File: src/rtl/cpu_pkg.sv
// Shared CPU-side types for the instruction-memory boot loader.
// Contents: loader FSM state encoding and the canonical NOP instruction word.
// No ports; imported by imem_loader and its sub-modules.
package cpu_pkg;

  typedef enum logic [1:0] {
    IDLE  = 2'd0,
    RECV  = 2'd1,
    WRITE = 2'd2,
    FIN   = 2'd3
  } loader_state_t;

  // addi x0, x0, 0
  localparam logic [31:0] NOP_INSTR = 32'h0000_0013;

endpackage

File: src/rtl/byte_packer.sv
// Packs a little-endian byte stream into 32-bit words (lane 0 = first byte).
// Ports: Clk/Rst_n; clear_i restarts the lane counter; accept_i strobes byte_i in;
//        word_o is the assembled register; word_valid_o flags the accept that fills lane 3.
module byte_packer (
  input  logic        Clk,
  input  logic        Rst_n,
  input  logic        clear_i,
  input  logic        accept_i,
  input  logic [7:0]  byte_i,
  output logic [31:0] word_o,
  output logic        word_valid_o
);

  logic [31:0] data_q, data_d;
  logic [1:0]  byte_cnt_q, byte_cnt_d;

  always_comb begin
    data_d     = data_q;
    byte_cnt_d = byte_cnt_q;
    if (clear_i) begin
      byte_cnt_d = 2'd0;
    end else if (accept_i) begin
      case (byte_cnt_q)
        2'd0:    data_d[7:0]   = byte_i;
        2'd1:    data_d[15:8]  = byte_i;
        2'd2:    data_d[23:16] = byte_i;
        default: data_d[31:24] = byte_i;
      endcase
      // Two-bit counter wraps naturally back to lane 0 for the next word.
      byte_cnt_d = byte_cnt_q + 2'd1;
    end
  end

  always_ff @(posedge Clk or negedge Rst_n) begin
    if (!Rst_n) begin
      data_q     <= 32'd0;
      byte_cnt_q <= 2'd0;
    end else begin
      data_q     <= data_d;
      byte_cnt_q <= byte_cnt_d;
    end
  end

  assign word_o       = data_q;
  assign word_valid_o = accept_i && (byte_cnt_q == 2'd3);

endmodule

File: src/rtl/imem_loader.sv
// Boot loader / port arbiter: packs a byte stream into words written at word addresses 0..Len-1,
// stalling the CPU meanwhile; when idle, forwards PC to the shared memory address port.
// Ports: Start/Len request; Rx_* byte stream; PC in; Mem_* memory port; Cpu_Stall/Busy/Done/Err status.
module imem_loader
  import cpu_pkg::*;
#(
  parameter int MEM_DEPTH = 256,
  parameter int LEN_W     = 16
) (
  input  logic             Clk,
  input  logic             Rst_n,
  input  logic             Start,
  input  logic [LEN_W-1:0] Len,
  input  logic [7:0]       Rx_Data,
  input  logic             Rx_Valid,
  output logic             Rx_Ready,
  input  logic [31:0]      PC,
  output logic [31:0]      Mem_Addr,
  output logic [31:0]      Mem_Data,
  output logic             Mem_WE,
  output logic             Cpu_Stall,
  output logic             Busy,
  output logic             Done,
  output logic             Err
);

  localparam int          IDX_W   = $clog2(MEM_DEPTH);
  localparam logic [31:0] DEPTH_U = 32'(MEM_DEPTH);

  loader_state_t    state_q, state_d;
  logic [IDX_W-1:0] word_idx_q, word_idx_d;
  logic [LEN_W-1:0] len_q, len_d;
  logic             err_q, err_d;

  logic        len_ok;
  logic        accept;
  logic        clear;
  logic        word_valid;
  logic        last_word;
  logic [31:0] word;

  assign len_ok    = (Len != '0) && (32'(Len) <= DEPTH_U);
  assign accept    = Rx_Valid && Rx_Ready;
  assign clear     = (state_q == IDLE) && Start && len_ok;
  // len_q >= 1 whenever we are past IDLE, so the subtraction never underflows here.
  assign last_word = (32'(word_idx_q) == (32'(len_q) - 32'd1));

  byte_packer u_packer (
    .Clk          (Clk),
    .Rst_n        (Rst_n),
    .clear_i      (clear),
    .accept_i     (accept),
    .byte_i       (Rx_Data),
    .word_o       (word),
    .word_valid_o (word_valid)
  );

  always_comb begin
    state_d    = state_q;
    word_idx_d = word_idx_q;
    len_d      = len_q;
    err_d      = 1'b0;
    unique case (state_q)
      IDLE: begin
        if (Start) begin
          if (len_ok) begin
            len_d      = Len;
            word_idx_d = '0;
            state_d    = RECV;
          end else begin
            err_d = 1'b1;
          end
        end
      end
      RECV: begin
        if (word_valid) state_d = WRITE;
      end
      WRITE: begin
        if (last_word) begin
          state_d = FIN;
        end else begin
          word_idx_d = word_idx_q + IDX_W'(1);
          state_d    = RECV;
        end
      end
      FIN: begin
        state_d = IDLE;
      end
      default: begin
        state_d = IDLE;
      end
    endcase
  end

  always_ff @(posedge Clk or negedge Rst_n) begin
    if (!Rst_n) begin
      state_q    <= IDLE;
      word_idx_q <= '0;
      len_q      <= '0;
      err_q      <= 1'b0;
    end else begin
      state_q    <= state_d;
      word_idx_q <= word_idx_d;
      len_q      <= len_d;
      err_q      <= err_d;
    end
  end

  assign Rx_Ready  = (state_q == RECV);
  assign Mem_WE    = (state_q == WRITE);
  assign Busy      = (state_q != IDLE);
  assign Cpu_Stall = Busy;
  assign Done      = (state_q == FIN);
  assign Err       = err_q;
  assign Mem_Data  = word;
  // The CPU owns the address port only while idle; this path is combinational from PC.
  assign Mem_Addr  = (state_q == IDLE) ? PC
                                       : {{(30-IDX_W){1'b0}}, word_idx_q, 2'b00};

endmodule

File: config.mk
export PLATFORM = asap7
export DESIGN_NAME = imem_loader
export DESIGN_NICKNAME = d
export VERILOG_FILES = /design/src/rtl/cpu_pkg.sv /design/src/rtl/byte_packer.sv /design/src/rtl/imem_loader.sv
export SDC_FILE = /design/constraint.sdc
export NUM_CORES = 1
export LEC_CHECK = 0
export ABC_AREA = 1
export BUFFER_PORTS_ARGS = -buffer_cell BUFx4_ASAP7_75t_R
export CAP_MARGIN = 20
export CORE_MARGIN = 1
export CORE_UTILIZATION = 30
export CORNER = BC
export DETAILED_ROUTE_END_ITERATION = 12
export SETUP_SLACK_MARGIN = 2.0
export SYNTH_ARGS = -nofsm -noshare
export SYNTH_HDL_FRONTEND = slang
export SYNTH_HIERARCHICAL = 1
export SYNTH_MINIMUM_KEEP_SIZE = 0
export SYNTH_SLANG_ARGS = --single-unit
export TNS_END_PERCENT = 20
File: constraint.sdc
# times in ps, capacitances in fF
create_clock -name Clk -period 380 [get_ports Clk]
set_input_delay 19 -clock Clk [delete_from_list [all_inputs] [get_ports Clk]]
set_output_delay 19 -clock Clk [all_outputs]
set_load 3 [all_outputs]
File: asap7_excerpts/config.mk
# Some lines of asap7/config.mk
# The design's config.mk overrides what is set with ?=.
export DONT_USE_CELLS          = *x1p*_ASAP7* *xp*_ASAP7*
export DONT_USE_CELLS          += SDF* ICG*
export IO_PLACER_H             ?= M4
export IO_PLACER_V             ?= M5
export PLACE_DENSITY ?= 0.60
export MIN_ROUTING_LAYER       ?= M2
export MIN_CLK_ROUTING_LAYER   ?= M4
export MAX_ROUTING_LAYER       ?= M7
File: asap7_excerpts/tech.lef
# Some lines of asap7/lef/asap7_tech_1x_201209.lef
LAYER M1
  TYPE ROUTING ;
  DIRECTION VERTICAL ;
  PITCH 0.036 ;
  WIDTH 0.018 ;
END M1
LAYER M2
  TYPE ROUTING ;
  DIRECTION HORIZONTAL ;
  WIDTH 0.018 ;
  PITCH 0.045 0.036 ;
END M2
LAYER M3
  TYPE ROUTING ;
  DIRECTION VERTICAL ;
  PITCH 0.036 ;
  WIDTH 0.018 ;
END M3
LAYER M4
  TYPE ROUTING ;
  DIRECTION HORIZONTAL ;
  PITCH 0.048 ;
  WIDTH 0.024 ;
END M4
LAYER M5
  TYPE ROUTING ;
  DIRECTION VERTICAL ;
  PITCH 0.048 ;
  WIDTH 0.024 ;
END M5
LAYER M6
  TYPE ROUTING ;
  DIRECTION HORIZONTAL ;
  PITCH 0.064 ;
  WIDTH 0.032 ;
END M6
LAYER M7
  TYPE ROUTING ;
  DIRECTION VERTICAL ;
  PITCH 0.064 ;
  WIDTH 0.032 ;
  TYPE ROUTING ;
  DIRECTION VERTICAL ;
END M7
# Some lines of asap7/lef/asap7sc7p5t_28_R_1x_220121a.lef
SITE asap7sc7p5t
  CLASS CORE ;
  SIZE 0.054 BY 0.270 ;
END asap7sc7p5t
File: asap7_excerpts/setRC.tcl
# Some lines of asap7/setRC.tcl
# kohm/um and fF/um, for estimates until the routed wires are extracted.
set_layer_rc -layer M2 -resistance 4.62311E-02 -capacitance 1.84542E-01
set_layer_rc -layer M3 -resistance 3.63251E-02 -capacitance 1.53955E-01
set_layer_rc -layer M4 -resistance 2.03083E-02 -capacitance 1.89434E-01
set_layer_rc -layer M5 -resistance 1.93005E-02 -capacitance 1.71593E-01
set_layer_rc -layer M6 -resistance 1.18619E-02 -capacitance 1.76146E-01
set_layer_rc -layer M7 -resistance 1.25311E-02 -capacitance 1.47030E-01
set_wire_rc -signal -resistance 3.23151E-02 -capacitance 1.73323E-01
set_wire_rc -clock -resistance 5.13971E-02 -capacitance 1.44549E-01
File: asap7_excerpts/cells.lib
/* Parts of the Liberty data used for synthesis and timing (excerpt, values as in the source).
   Cells: for some kinds of gate, the type with the most total area after synthesis of the first
   run. Some cells of the worst setup path after layout of the first run are included. Some of that
   path's arcs have their delay table, with only the index points near the path's slews and loads.
   Further tables are examples, with their first few index points only. Units and nominal
   conditions, the same in each file, are given once. Other cells, attributes and tables are
   omitted. */
/* asap7/lib/NLDM/asap7sc7p5t_OA_RVT_FF_nldm_211120.lib.gz */
library (asap7sc7p5t_OA_RVT_FF_nldm_211120) {
  delay_model : table_lookup;
  capacitive_load_unit (1,ff);
  leakage_power_unit : "1pW";
  time_unit : "1ps";
  voltage_unit : "1V";
  nom_temperature : 0;
  nom_voltage : 0.77;
  operating_conditions (PVT_0P77V_0C) {
    process : 1;
    temperature : 0;
    voltage : 0.77;
  }
  lu_table_template (delay_template_7x7_x1) {
    variable_1 : input_net_transition;
    variable_2 : total_output_net_capacitance;
  }
  cell (OAI21x1_ASAP7_75t_R) {
    area : 0.11664;
    pin (Y) {
      direction : output;
      function : "(!A1 * !A2) + (!B)";
      max_capacitance : 46.08;
      timing () {
        related_pin : "A1";
        timing_sense : negative_unate;
        timing_type : combinational;
        cell_rise (delay_template_7x7_x1) {
          index_1 ("10, 20");
          index_2 ("5.76, 11.52");
          values ( \
            "22.0504, 36.7651", \
            "25.3339, 39.8842" \
          );
        }
      }
    }
    pin (A1) {
      direction : input;
      capacitance : 1.23921;
    }
    pin (A2) {
      direction : input;
      capacitance : 1.07892;
    }
    pin (B) {
      direction : input;
      capacitance : 1.37889;
    }
  }
}
/* asap7/lib/NLDM/asap7sc7p5t_SIMPLE_RVT_FF_nldm_211120.lib.gz */
library (asap7sc7p5t_SIMPLE_RVT_FF_nldm_250407) {
  lu_table_template (delay_template_7x7) {
    variable_1 : input_net_transition;
    variable_2 : total_output_net_capacitance;
  }
  power_lut_template (power_template_7x7) {
    variable_1 : input_transition_time;
    variable_2 : total_output_net_capacitance;
  }
  cell (NAND2x1_ASAP7_75t_R) {
    area : 0.08748;
    cell_leakage_power : 73.0228;
    leakage_power () {
      value : 73.0228;
    }
    pin (Y) {
      direction : output;
      function : "(!A) + (!B)";
      max_capacitance : 46.08;
      timing () {
        related_pin : "B";
        timing_sense : negative_unate;
        timing_type : combinational;
        cell_fall (delay_template_7x7) {
          index_1 ("40, 80");
          index_2 ("0.72, 1.44");
          values ( \
            "9.01385, 12.2779", \
            "10.4924, 14.7092" \
          );
        }
      }
    }
    pin (A) {
      direction : input;
      capacitance : 1.07898;
    }
    pin (B) {
      direction : input;
      capacitance : 1.08055;
    }
  }
  cell (NOR2x1_ASAP7_75t_R) {
    area : 0.08748;
    cell_leakage_power : 45.8729;
    leakage_power () {
      value : 45.8729;
    }
    pin (Y) {
      direction : output;
      function : "(!A * !B)";
      max_capacitance : 46.08;
      timing () {
        related_pin : "B";
        timing_sense : negative_unate;
        timing_type : combinational;
        cell_rise (delay_template_7x7) {
          index_1 ("5, 10");
          index_2 ("0.72, 1.44");
          values ( \
            "5.97304, 7.93538", \
            "7.35075, 9.4301" \
          );
        }
        cell_fall (delay_template_7x7) {
          index_1 ("40, 80, 160");
          index_2 ("1.44, 2.88");
          values ( \
            "14.5169, 20.0074", \
            "18.6409, 25.8586", \
            "24.149, 33.5791" \
          );
        }
      }
      internal_power () {
        related_pin : "B";
        rise_power (power_template_7x7) {
          index_1 ("5, 10, 20");
          index_2 ("0.72, 1.44, 2.88");
          values ( \
            "0.582777, 0.596245, 0.607077", \
            "0.567803, 0.578972, 0.593691", \
            "0.565157, 0.570824, 0.580211" \
          );
        }
      }
    }
    pin (A) {
      direction : input;
      capacitance : 1.08944;
    }
    pin (B) {
      direction : input;
      capacitance : 1.10419;
    }
  }
  cell (XOR2x2_ASAP7_75t_R) {
    area : 0.16038;
    pin (Y) {
      direction : output;
      function : "(A * !B) + (!A * B)";
      max_capacitance : 92.16;
      timing () {
        related_pin : "A";
        timing_sense : non_unate;
        timing_type : combinational;
        cell_rise (delay_template_7x7) {
          index_1 ("20, 40");
          index_2 ("1.44, 2.88");
          values ( \
            "27.5547, 30.1879", \
            "31.3886, 34.001" \
          );
        }
      }
    }
    pin (A) {
      direction : input;
      capacitance : 0.995826;
    }
    pin (B) {
      direction : input;
      capacitance : 1.08174;
    }
  }
}
/* asap7/lib/NLDM/asap7sc7p5t_SEQ_RVT_FF_nldm_220123.lib */
library (asap7sc7p5t_SEQ_RVT_FF_nldm_220123) {
  lu_table_template (delay_template_7x7) {
    variable_1 : input_net_transition;
    variable_2 : total_output_net_capacitance;
  }
  power_lut_template (passive_power_template_7x1) {
    variable_1 : input_transition_time;
  }
  cell (DFFASRHQNx1_ASAP7_75t_R) {
    area : 0.37908;
    leakage_power () {
      value : 190.671;
    }
    pin (QN) {
      direction : output;
      function : "IQN";
      max_capacitance : 46.08;
      timing () {
        related_pin : "CLK";
        timing_sense : non_unate;
        timing_type : rising_edge;
        cell_fall (delay_template_7x7) {
          index_1 ("10, 20");
          index_2 ("5.76, 11.52, 23.04");
          values ( \
            "57.9249, 73.4601, 101.169", \
            "60.73, 76.2625, 103.966" \
          );
        }
      }
    }
    pin (CLK) {
      direction : input;
      capacitance : 0.503152;
      internal_power () {
        when : "(!D * !RESETN * !SETN * !QN)";
        rise_power (passive_power_template_7x1) {
          index_1 ("5, 10, 20");
          values ( \
            "0.3345, 0.32966, 0.324972" \
          );
        }
      }
    }
    pin (D) {
      direction : input;
      capacitance : 0.623429;
    }
    pin (RESETN) {
      direction : input;
      capacitance : 0.802909;
    }
    pin (SETN) {
      direction : input;
      capacitance : 1.16446;
    }
    ff (IQN,IQNN) {
      clear : "!SETN";
      clocked_on : "CLK";
      next_state : "!D";
      preset : "!RESETN";
    }
  }
}
Yosys cells after proc, flatten, opt, wreduce, memory -nomap -nowiden
Cells that the tools add are included.
{"block": "op_classes", "add_sub_neg": 3, "magnitude_cmp": 1, "eq_ne": 11, "n_mux": 15, "bitwise_logic": 2, "reduce_logical": 19}
{"op": "8-bit by 32-bit equality test with 1-bit output", "count": 1}
{"op": "32-bit two-way mux", "count": 1}
{"op": "8-bit two-way mux", "count": 3}
{"op": "3-bit AND reduction", "count": 6}
{"op": "16-bit by 1-bit subtractor with 17-bit output, second input constant", "count": 1}
{"op": "16-bit by 9-bit less-or-equal comparator with 1-bit output, second input constant", "count": 1}
{"op": "8-bit case mux with 2 select lines", "count": 1}
{"op": "16-bit nonzero test", "count": 1}
{"op": "2-bit two-way mux", "count": 6}
{"op": "8-bit by 1-bit adder with 8-bit output, second input constant", "count": 1}
{"op": "2-bit equality test, second input constant", "count": 4}
{"op": "2-bit case mux with 4 select lines", "count": 1}
{"op": "2-bit inequality test, second input constant", "count": 3}
{"op": "2-bit nonzero test", "count": 3}
{"op": "1-bit logical AND", "count": 5}
{"op": "2-bit by 1-bit equality test with 1-bit output, second input constant", "count": 2}
{"op": "2-bit zero test", "count": 2}
{"op": "4-bit AND reduction", "count": 1}
{"op": "1-bit two-way mux", "count": 3}
{"op": "3-bit OR reduction", "count": 1}
{"op": "2-bit by 1-bit adder with 2-bit output, second input constant", "count": 1}
{"op": "2-bit by 1-bit inequality test with 1-bit output, second input constant", "count": 1}
{"op": "1-bit NOT", "count": 2}
{"block": "totals", "reg_bits": 61, "input_bits": 60, "output_inout_bits": 70, "elab_cells": 60}

Longest topological paths before layout
Gate-level depths: netlist of the first run.
{"block": "logic_depth", "word_depth": 5, "ltp_mapped": 13, "mapped_depth_nobuf": 13}

Hierarchy
Netlist of the first run, hierarchy kept.
{"mod": "imem_loader", "instances": 1, "cells_each": 327, "area_per_inst_um2": 38.039, "seq_area_each_um2": 10.235}
{"mod": "byte_packer", "instances": 1, "cells_each": 197, "area_per_inst_um2": 28.344, "seq_area_each_um2": 12.889}

Worst setup path after synthesis of the first run
Ideal clock, no wire load.
{"block": "synth_timing", "path_type": "flip-flop to flip-flop", "from": "register len_q[0]", "to": "register word_idx_q[0]", "setup_ps": 15.1, "arrival_ps": 239.6, "required_time_ps": 364.9, "setup_slack_ps": 125.3, "path_stages_with_launch": 13, "n_path_buf": 1, "period_less_slack_ps": 254.7, "cell_sequence": "DFFASRHQNx1 > BUFx6f > NAND2x2 > NOR2x2 > NAND2x2 > NOR2x1 > XOR2x2 > NAND2x1 > NOR2x1 > NAND2x1 > OAI21x1 > NAND2x1 > NAND2x1"}
{"block": "synth_via", "elab_chain_len": 4}
{"item": "start, declared", "line_no": "imem_loader.sv:32", "text": "logic [LEN_W-1:0] len_q, len_d;"}
{"item": "start signal, assigned", "line_no": "imem_loader.sv:104", "text": "len_q <= len_d;"}
{"item": "16-bit by 1-bit subtractor with 17-bit output", "line_no": "imem_loader.sv:46", "text": "assign last_word = (32'(word_idx_q) == (32'(len_q) - 32'd1));"}
{"item": "8-bit by 32-bit equality test with 1-bit output", "line_no": "imem_loader.sv:46"}
{"item": "2-bit inequality test (no line)"}
{"item": "4-bit AND reduction (no line)"}
{"item": "end signal, assigned", "line_no": "imem_loader.sv:103", "text": "word_idx_q <= word_idx_d;"}
{"item": "end, declared", "line_no": "imem_loader.sv:31", "text": "logic [IDX_W-1:0] word_idx_q, word_idx_d;"}
No other way between the ends.
A chain may end at the register's enable or synchronous reset.

Final worst setup path of the first run
{"block": "layout_timing", "from": "register len_q[0]", "to": "register word_idx_q[7]"}
The elaborated chain is that of the path after synthesis.

Cells and area after synthesis of the first run, for the excerpt's cell types
{"cell_type": "DFFASRHQNx1", "count": 61, "total_area_um2": 23.124}
{"cell_type": "NOR2x1", "count": 65, "total_area_um2": 5.686}
{"cell_type": "NAND2x1", "count": 60, "total_area_um2": 5.249}
{"cell_type": "OAI21x1", "count": 16, "total_area_um2": 1.866}
{"cell_type": "XOR2x2", "count": 6, "total_area_um2": 0.962}
{"cell_type": "other types (27)", "count": 316, "total_area_um2": 29.495}
{"cell_type": "total", "count": 524, "total_area_um2": 66.383}

Worst setup path after layout of the first run, arc by arc
Extracted parasitics: loads include the wires, and delays are computed at the effective capacitance, not at the whole load.
{"block": "layout_launch", "path_type": "flip-flop to flip-flop", "launch_clk_at_ps": 46.0}
{"cell_type": "DFFASRHQNx1", "arc": "CLK to QN", "edge_in_out": "rise to fall", "input_wire_delay_ps": 0.0, "input_transition_ps": 15.0, "load_cap_fF": 8.61, "cell_delay_ps": 66.5, "out_arrival_ps": 112.6}
{"cell_type": "NAND2x2", "arc": "A to Y", "edge_in_out": "fall to rise", "input_wire_delay_ps": 0.8, "input_transition_ps": 56.8, "load_cap_fF": 7.60, "cell_delay_ps": 31.3, "out_arrival_ps": 144.7}
{"cell_type": "NOR2x2", "arc": "B to Y", "edge_in_out": "rise to fall", "input_wire_delay_ps": 1.1, "input_transition_ps": 38.7, "load_cap_fF": 7.79, "cell_delay_ps": 22.4, "out_arrival_ps": 168.2}
{"cell_type": "NAND2x2", "arc": "A to Y", "edge_in_out": "fall to rise", "input_wire_delay_ps": 0.9, "input_transition_ps": 29.7, "load_cap_fF": 10.70, "cell_delay_ps": 28.4, "out_arrival_ps": 197.4}
{"cell_type": "NOR2x1", "arc": "B to Y", "edge_in_out": "rise to fall", "input_wire_delay_ps": 0.8, "input_transition_ps": 41.2, "load_cap_fF": 2.14, "cell_delay_ps": 17.3, "out_arrival_ps": 215.5}
{"cell_type": "XOR2x2", "arc": "A to Y", "edge_in_out": "fall to rise", "input_wire_delay_ps": 0.2, "input_transition_ps": 20.8, "load_cap_fF": 1.09, "cell_delay_ps": 27.1, "out_arrival_ps": 242.7}
{"cell_type": "NAND2x1", "arc": "A to Y", "edge_in_out": "rise to fall", "input_wire_delay_ps": 0.0, "input_transition_ps": 8.4, "load_cap_fF": 1.15, "cell_delay_ps": 7.2, "out_arrival_ps": 249.9}
{"cell_type": "NOR2x1", "arc": "B to Y", "edge_in_out": "fall to rise", "input_wire_delay_ps": 0.1, "input_transition_ps": 9.5, "load_cap_fF": 1.31, "cell_delay_ps": 8.9, "out_arrival_ps": 258.9}
{"cell_type": "NAND2x1", "arc": "A to Y", "edge_in_out": "rise to fall", "input_wire_delay_ps": 0.2, "input_transition_ps": 11.8, "load_cap_fF": 2.47, "cell_delay_ps": 10.5, "out_arrival_ps": 269.6}
{"cell_type": "OAI21x1", "arc": "A1 to Y", "edge_in_out": "fall to rise", "input_wire_delay_ps": 0.2, "input_transition_ps": 15.6, "load_cap_fF": 9.94, "cell_delay_ps": 33.6, "out_arrival_ps": 303.3}
{"cell_type": "NAND2x1", "arc": "B to Y", "edge_in_out": "rise to fall", "input_wire_delay_ps": 1.5, "input_transition_ps": 65.6, "load_cap_fF": 1.15, "cell_delay_ps": 12.3, "out_arrival_ps": 317.1}
{"cell_type": "NAND2x1", "arc": "A to Y", "edge_in_out": "fall to rise", "input_wire_delay_ps": 0.1, "input_transition_ps": 17.8, "load_cap_fF": 0.81, "cell_delay_ps": 11.9, "out_arrival_ps": 329.1}
{"block": "layout_capture", "arrival_ps": 329.1, "required_time_ps": 412.3, "setup_slack_ps": 83.2}

==> results_dict.tcl, run 1 <==
set metrics [dict create \
    status "completed" \
    endpoint_kind "flip-flop" \
    die_area_sq_um 285 \
    clock_latency_ps 46 \
    fin_cells 844 \
    rsz0062_at_grt "no" \
    io_buffer_count 129 \
    via_per_inst 6.07 \
    ys_warn_count 33 \
    reg2reg_slack_ps 83 \
    async_reset_ff_share_pct 100 \
    peakVddDrop_v 0.00341 \
    whs_ps 2.73 \
    tns_ps 0 \
    synth_top_area_share_pct 34.8 \
    r2r_cells 11 \
    clockBufferDepth 2 \
    ys_seq_elements 61 \
    synth_simple_gate_area_share_pct 38.5 \
    design_area_sq_um 87.1 \
    grt_overflow 0 \
    antenna-diode-count 0 \
    grt_max_degree 62 \
    crit_path_start_kind "flip-flop" \
    postSynthAreaPerCell_sq_um 0.127 \
    fin_skew_ps 2.64 \
    grt_pass1_vias 4977 \
    wl_per_cell_um 1.85 \
    post-synth-top-count-cell "INVx1" \
    htree_levels 3 \
    ant_nets 0 \
    numCtsBuffers 9 \
    finalMaxSlewViolations 0 \
    row_count 54 \
    synth_comb_area_leader "simple AND/OR/NAND/NOR gates" \
    yosysTopAreaCell "DFFASRHQNx1" \
    place.gp.congestion 0.580 \
    drive_gt1_share_pct 37.9 \
    crit_fanout 8 \
    worstSetupPathType "reg2reg" \
    placed_area_sq_um 83.0 \
    whs_path_depth 3 \
    dp_cells 798 \
    final-hold-violation-count 0 \
    maxSlewHeadroom_pct 54.3 \
    ctsResizeCount 0 \
    grt_usage_pct 6.75 \
    drtIter0Drc 118 \
    vias 5121 \
    synth_fa_ha_area_share_pct 0 \
    synth.top_cells.by_area "DFFASRHQNx1 (35%), NOR2x1 (8.6%), NAND2x1 (7.9%)" \
    fp.dieH_um 16.9 \
    cts_num_sinks 61 \
    leakage_nw 50.0 \
    route.m3.wl_um 818 \
    power.density_nw_per_um2 16200 \
    synth_cells 524 \
    synth_compound_area_share_pct 14.0 \
    tightest_slew_ps 146 \
    top_layer_used "M5" \
    wl_m4_um 97 \
    clk_pin_slew_ps 15 \
    grt_pass1_wl_um 2440 \
    core_sq_um 216 \
    worstPathRequired_ps 412 \
    area_growth_syn_to_layout_pct 31.2 \
    first_pass_iters 3 \
    drc_errors 0 \
    clockRootBuffer "BUFx4" \
    yosysSeqAreaShare_pct 34.8 \
    fmax_ghz 3.37 \
    drv_cap 0 \
    post-dp-hpwl_um 1240 \
    synth-xor-area-share_pct 2.90 \
    finalCriticalPeriod_ps 297 \
    yosys_most_used_dff "DFFASRHQNx1" \
    wl_m2_um 542 \
    syn_area_sq_um 66.4 \
    initial_core_util_pct 30.8 \
    finalWirelength_um 1560 \
    cts_tree "done" \
    ys_types 32 \
    fin_nets 792 \
    setup_violations 0 \
    die_x_um 16.9 \
    critPathArrivalTime_ps 329 \
    io_pins 130 \
    hp-class "in2reg" \
    synthTopCellsByCount "INVx1 (79), NOR2x1 (65), DFFASRHQNx1 (61)" \
    finalCritPeriodShare_pct 78.1 \
]
-- power by group --
group / switching (W) / leakage, nW / internal, W
logic: 0.000426 / 41.3 / 0.000391
registers: 0.0000661 / 7.28 / 0.000329
clock network: 0.0000912 / 1.47 / 0.000110
-- worst paths after layout --
| check | start | to |
|---|---|---|
| max | len_q[0] | word_idx_q[7] |
| min | Len[3] | len_q[3] |
| max reg2reg | len_q[0] | word_idx_q[7] |
| min reg2reg | len_q[15] | len_q[15] |
| max in group asynchronous | Rst_n | word_idx_q[3] |
| min in group asynchronous | Rst_n | u_packer/word_o[2] |
-- worst max-delay path, stage by stage (launching register included) --
cell and delay, ps:
DFFASRHQNx1 67, NAND2x2 31, NOR2x2 22, NAND2x2 28
NOR2x1 17, XOR2x2 27, NAND2x1 7, NOR2x1 9
NAND2x1 11, OAI21x1 34, NAND2x1 12, NAND2x1 12
-- per-layer routing --
layer  vias up  global-route usage (%)
M6           0                       0
M7           -                       0
M4         103                    2.44
M2        2773                    13.6
M5           0                    2.64
M3         246                    14.2
M1        1999                       -
-- timing repair --
action / 4_1_cts / 5_1_grt
hold endpoints to repair: 66 / 12
setup buffers: 0 / 0
endpoints found under the setup margin: 0 / 0
hold buffers: 20 / 11
-- layout by cell type, fill, tap and decap left out, drive strengths merged --
| cell | n |
|---|---|
| XNOR2 | 6 |
| AND3 | 68 |
| TIEHI | 61 |
| DFFASRHQN | 61 |
| AO21 | 21 |
| NOR2 | 87 |
| NOR3 | 12 |
| NAND3 | 7 |
| OR4 | 3 |
| INV | 86 |
| AOI21 | 23 |
| BUF | 176 |
| XOR2 | 6 |
| OR3 | 1 |
| NAND2 | 65 |
| OA21 | 27 |
| OAI22 | 1 |
| OAI21 | 16 |
| AND2 | 9 |
-- cell type report --
cell class                      count  area [sq um]
Clock buffer                       13          1.63
Clock inverter                      2         0.175
Fill cell                        1101           129
Inverter                           84          3.85
Multi-Input combinational cell    352          36.8
Sequential cell                    61          23.1
Tap cell                          108          3.15
Tie cell                           61          2.67
Timing Repair Buffer              163          15.7
-- state kept, by name, summed over array words and instances, names as in the netlist --
signal and count:
word_idx_q 8, len_q 16, u_packer/byte_cnt_q 2, Err 1
state_q 2, u_packer/word_o 32
-- cells by family after synthesis --
| group | after synthesis |
|---|---|
| AOI/OAI and AO/OA | 88 |
| xor gates and xnor gates | 12 |
| buffers and inverters | 109 |
| DFF | 61 |
| other | 2 |
| and+or+nand+nor | 252 |
-- through the flow --
| step | total power, W | setup slack (ps) | util [%] |
|---|---|---|---|
| after floorplan | 0.000965 | 125 | - |
| after global routing | 0.00146 | 70.4 | 40.4 |
| after global placement | 0.00121 | 91.3 | 38.5 |
| final | 0.00141 | 83.2 | 40.4 |
| after detailed placement | 0.00122 | 88.7 | 38.5 |
| after CTS | 0.00142 | 84.5 | 40.0 |
Power figures use the tool's default switching activity.
==> inputs of run 2 (changes only) <==
--- a/config.mk
+++ b/config.mk
@@ -5,7 +5,7 @@
 export SDC_FILE = /design/constraint.sdc
 export NUM_CORES = 1
 export LEC_CHECK = 0
-export ABC_AREA = 1
+export ABC_AREA = 0
 export BUFFER_PORTS_ARGS = -buffer_cell BUFx4_ASAP7_75t_R
 export CAP_MARGIN = 20
 export CORE_MARGIN = 1
==> constraint.sdc (replaced) <==
# times in ps, capacitances in fF
create_clock -name Clk -period 280 [get_ports Clk]
set_input_delay 14 -clock Clk [delete_from_list [all_inputs] [get_ports Clk]]
set_output_delay 14 -clock Clk [all_outputs]
set_load 3 [all_outputs]
==> run 2 against run 1 <==
Die area down 17%; synthesized area down 19%; clock skew about the same; critical endpoint is now word_idx_q[4]; largest power group unchanged.
==> results_dict.tcl, run 2 <==
set metrics [dict create \
    fin_nets 650 \
    largest_reg_flops 32 \
    power.density_nw_per_um2 17300 \
    status "completed" \
    maxSlewHeadroom_pct 62.6 \
    yosysTopAreaCell "DFFASRHQNx1" \
    post-synth-top-count-cell "DFFASRHQNx1" \
    clockRootBuffer "BUFx4" \
    row_count 49 \
    tightest_slew_ps 120 \
    io_pins 130 \
    first_pass_iters 4 \
    cts_num_sinks 61 \
    place.gp.congestion 0.555 \
    fp.dieH_um 15.4 \
    design_area_sq_um 74.2 \
    r2r_start "len_q[2]" \
    finalCritPeriodShare_pct 90.2 \
    critPathArrivalTime_ps 285 \
    numCtsBuffers 9 \
    via_per_inst 6.70 \
    ys_types 37 \
    hp-class "in2async" \
    tns_ps 0 \
    n_fill_cell 911 \
    clockBufferDepth 2 \
    ys_seq_elements 61 \
    rsz0062_at_grt "no" \
    worstPathRequired_ps 313 \
    final-hold-violation-count 0 \
    yosysSeqAreaShare_pct 42.9 \
    r2r_cells 6 \
    placed_area_sq_um 70.4 \
    initial_core_util_pct 30.5 \
    crit_fanout 13 \
    syn_area_sq_um 53.9 \
    ys_warn_count 33 \
    pre_cts_slack_ps 32.2 \
    crit_cells 6 \
    cp_num_buf_inv 0 \
    drv_cap 0 \
    drtIter0Drc 126 \
    ctsResizeCount 0 \
    ant_nets 0 \
    die_area_sq_um 237 \
    synth.top_cells.by_area "DFFASRHQNx1 (43%), AND3x1 (8.0%), AO21x2 (5.9%)" \
    yosys_most_used_dff "DFFASRHQNx1" \
    whs_ps 1.87 \
    synthTopCellsByCount "DFFASRHQNx1 (61), INVx1 (53), AND3x1 (49)" \
    cpPeakStageDelay_ps 63 \
    finalWirelength_um 1410 \
    final_common_cell "BUFx4" \
    synth_top_area_share_pct 42.9 \
    grt_pass1_wl_um 2220 \
    area_growth_syn_to_layout_pct 37.6 \
    mostFrequentLayoutCells "BUFx4 (138), DFFASRHQNx1 (61), TIEHIx1 (61)" \
    htree_levels 3 \
    clock_latency_ps 46 \
    setup_violations 0 \
    clk_pin_slew_ps 16 \
    grt_usage_pct 7.19 \
    path_cells "AND5x2, XNOR2x2, AOI211x1, OAI21x1, NAND3x1, AO221x2" \
    worstSetupPathType "reg2reg" \
    post-dp-hpwl_um 1040 \
    dp_cells 650 \
    fmax_ghz 3.96 \
    slowest_stage "DFFASRHQNx1" \
    drive_gt1_share_pct 45.0 \
    endpoint_kind "flip-flop" \
    leakage_nw 41.3 \
    postSynthAreaPerCell_sq_um 0.140 \
    antenna-diode-count 0 \
    drc_errors 0 \
    grt_pass1_vias 4280 \
    grt_overflow 0 \
    fin_ws_ps 27.6 \
    wl_per_cell_um 2.04 \
    grt_max_degree 52 \
    finalMaxSlewViolations 0 \
    io_buffer_count 129 \
    crit_path_start_kind "flip-flop" \
    fin_cells 693 \
    die_x_um 15.4 \
    fin_skew_ps 2.67 \
    async_reset_ff_share_pct 100 \
    crit_family "simple AND/OR/NAND/NOR gates" \
    vias 4645 \
    peakVddDrop_v 0.00337 \
    core_sq_um 176 \
    cts_tree "done" \
    finalCriticalPeriod_ps 252 \
    synth_cells 385 \
    startpoint "len_q[2]" \
]
## run 2: cell count changes in the layout (fill, tap and decap cells not counted), moves of 26 or more
cell	change
INVx1	-26
AO21x2	+31
NAND2x1	-56
AND5x1	+26
NOR2x1	-49
## run 2: report_power, final
part | internal [W] | switching (W) | leakage, nW
combinational | 0.000313 | 0.000287 | 33.2
sequential | 0.000361 | 0.0000601 | 6.63
clock | 0.000130 | 0.000133 | 1.39
## run 2: cell families after synthesis
logic type      share of synthesized area, %
buf+inv                                 9.66
simple gates                            27.4
other cells                            0.162
flops                                   42.9
compound gates                          16.9
xor+xnor                                2.98
## run 2: final timing paths
path                                  to  slack (ps)
setup / recovery           word_idx_q[4]          28
hold / removal                  len_q[2]           2
setup reg to reg           word_idx_q[4]          28
hold reg to reg                len_q[14]          41
max in group asynchronous  word_idx_q[3]         223
min in group Clk                len_q[6]           5
## run 2: what timing repair did
action                                  4_1_cts  5_1_grt
endpoints found under the hold margin        78        1
endpoints found under the setup margin        0        0
hold buffers                                 26        1
setup buffers                                 0        0
## run 2: metal layers
layer  part of all wire, %  GRT usage, %  routed length (um)  up-vias
M1                       -             -                   -     1724
M2                      36          15.6                 503     2481
M3                      49          13.9                 693      333
M4                     9.1          2.74                 128       99
M5                     6.2          2.95                  87        4
M6                       0             0                   0        4
M7                       0             0                   0        -
## run 2: stage by stage
| stage | power [W] | util [%] |
|---|---|---|
| after floorplan | 0.000795 | - |
| after global placement | 0.00102 | 39.9 |
| after detailed placement | 0.00102 | 39.9 |
| after CTS | 0.00129 | 42.0 |
| after global routing | 0.00132 | 42.0 |
| final | 0.00128 | 42.0 |
## run 2: final cells by class
type	instances	area (sq um)	share of cell area (%)
tie cells	61	2.67	3.60
clock inverters	4	0.365	0.492
well taps	98	2.86	3.85
flip-flops and latches	61	23.1	31.2
inverters	58	2.62	3.54
repair buffers	162	15.7	21.1
multi-input cells	237	25.5	34.3
clock buffers	12	1.40	1.89
## run 2: worst register-to-register path, delay by kind of cell, from the launching register on
| family | cells | stage delay, ps |
|---|---|---|
| AOI/OAI and AO/OA | 3 | 59 |
| xor gates and xnor gates | 1 | 32 |
| DFF | 1 | 63 |
| and+or+nand+nor | 2 | 85 |
==> inputs of run 3 (changes only) <==
--- a/config.mk
+++ b/config.mk
@@ -12,6 +12,7 @@
 export CORE_UTILIZATION = 30
 export CORNER = BC
 export DETAILED_ROUTE_END_ITERATION = 12
+export RECOVER_POWER = 25
 export SETUP_SLACK_MARGIN = 2.0
 export SYNTH_ARGS = -nofsm -noshare
 export SYNTH_HDL_FRONTEND = slang
==> run 3 against run 2 <==
Routed wire length unchanged; clock-buffer cell count is the same; total power is essentially flat; clock power is essentially flat; fmax did not move; sequential share of layout area is essentially flat; largest power group unchanged.
==> results_dict.tcl, run 3 (synthesis results as in run 2) <==
set metrics [dict create \
    power.density_nw_per_um2 17300 \
    cts_num_sinks 61 \
    tns_ps 0 \
    fmax_ghz 3.96 \
    ant_nets 0 \
    maxSlewHeadroom_pct 43.5 \
    fin_ws_ps 27.6 \
    n_fill_cell 911 \
    r2r_start "len_q[2]" \
    m4_usage_pct 2.74 \
    grt_max_degree 52 \
    whs_path_depth 4 \
    reg2reg_slack_ps 28 \
    clk_pin_slew_ps 16 \
    numCtsBuffers 9 \
    core_sq_um 176 \
    grt_usage_pct 7.19 \
    mostFrequentLayoutCells "BUFx4 (137), DFFASRHQNx1 (61), TIEHIx1 (61)" \
    drv_cap 0 \
    gr-usage-m2_pct 15.6 \
    die_area_sq_um 237 \
    vias 4645 \
    finalCoreUtilization_pct 42.0 \
    htree_levels 3 \
    status "completed" \
    antenna-diode-count 0 \
    row_count 49 \
    gr-usage-m3_pct 13.9 \
    grt_pass1_wl_um 2220 \
    fp.dieH_um 15.4 \
    grt.busiest_layer "M2" \
    fin_nets 650 \
    wl_per_cell_um 2.04 \
    worstSetupPathType "reg2reg" \
    finalWirelength_um 1410 \
    cts_tree "done" \
    hold_start "Len[6]" \
    via_per_inst 6.70 \
    multiInputGateArea_sq_um 25.5 \
    finalCriticalPeriod_ps 252 \
    tightest_slew_ps 181 \
    regArea_sq_um 23.1 \
    r2r_cells 6 \
    crit_fanout 13 \
    io_buffer_count 129 \
    final_common_cell "BUFx4" \
    holdPathEnd "len_q[6]" \
    hp-class "in2reg" \
    final-hold-violation-count 0 \
    post-dp-hpwl_um 1040 \
    endpoint_kind "flip-flop" \
    clockRootBuffer "BUFx4" \
    clock_latency_ps 46 \
    drc_errors 0 \
    initial_core_util_pct 30.5 \
    pre_cts_slack_ps 32.2 \
    grt_overflow 0 \
    finalMaxSlewViolations 0 \
    critPathArrivalTime_ps 285 \
    worstReg2RegEnd "word_idx_q[4]" \
    leakage_nw 41.2 \
    io_pins 130 \
    area_growth_syn_to_layout_pct 37.6 \
    setup_violations 0 \
    peakVddDrop_v 0.00337 \
    rsz0062_at_grt "no" \
    place.gp.congestion 0.555 \
    fin_skew_ps 2.67 \
    clockBufferDepth 2 \
    whs_ps 5.44 \
    die_x_um 15.4 \
    drive_gt1_share_pct 45.0 \
    ctsResizeCount 0 \
    largest_reg_flops 32 \
    finalCritPeriodShare_pct 90.2 \
    drtIter0Drc 126 \
    crit_path_start_kind "flip-flop" \
    grt_pass1_vias 4280 \
    startpoint "len_q[2]" \
    first_pass_iters 4 \
    worstPathRequired_ps 313 \
]
run 3: report_power, final:
group	leakage [nW]	internal, W	switching [W]
Clock	1.39	0.000130	0.000133
Sequential	6.63	0.000361	0.0000601
Combinational	33.2	0.000313	0.000287
run 3: timing repair:
item,4_1_cts,5_1_grt
endpoints found under the hold margin,78,1
hold buffers,26,1
setup buffers,0,0
setup endpoints to repair,0,0
run 3: critical path, cell delays in order, from the launching register on:
cell and delay (ps):
DFFASRHQNx1 63, AND5x2 52, XNOR2x2 30, AOI211x1 12, OAI21x1 14, NAND3x1 31, AO221x2 32
run 3: metrics by stage:
stage,cells,total power (W),area [sq um]
6_report,693,0.00128,74.1
5_1_grt,693,0.00132,74.1
4_1_cts,692,0.00129,74.1
3_5_place_dp,650,0.00102,70.4
3_3_place_gp,650,0.00102,70.4
2_1_floorplan,444,0.000795,56.5
run 3: layout make-up:
class,instances,area share [%]
multi-input cells,237,34.3
flip-flops and latches,61,31.2
repair buffers,162,21.1
well taps,98,3.86
tie cells,61,3.60
inverters,58,3.54
clock buffers,12,1.89
clock inverters,4,0.492
run 3: worst max-delay path by stage:
stage / cells after the start / endpoint
floorplan: 10 / u_packer/word_o[5]
finish: 6 / word_idx_q[4]
global placement: 6 / word_idx_q[1]
detailed placement: 6 / word_idx_q[1]
global route: 6 / word_idx_q[1]
CTS: 6 / word_idx_q[1]
run 3: per-layer routing:
layer / up-vias / wire length [um]
M6: 4 / 0
M3: 333 / 693
M1: 1724 / -
M2: 2481 / 503
M7: - / 0
M4: 99 / 128
M5: 4 / 87
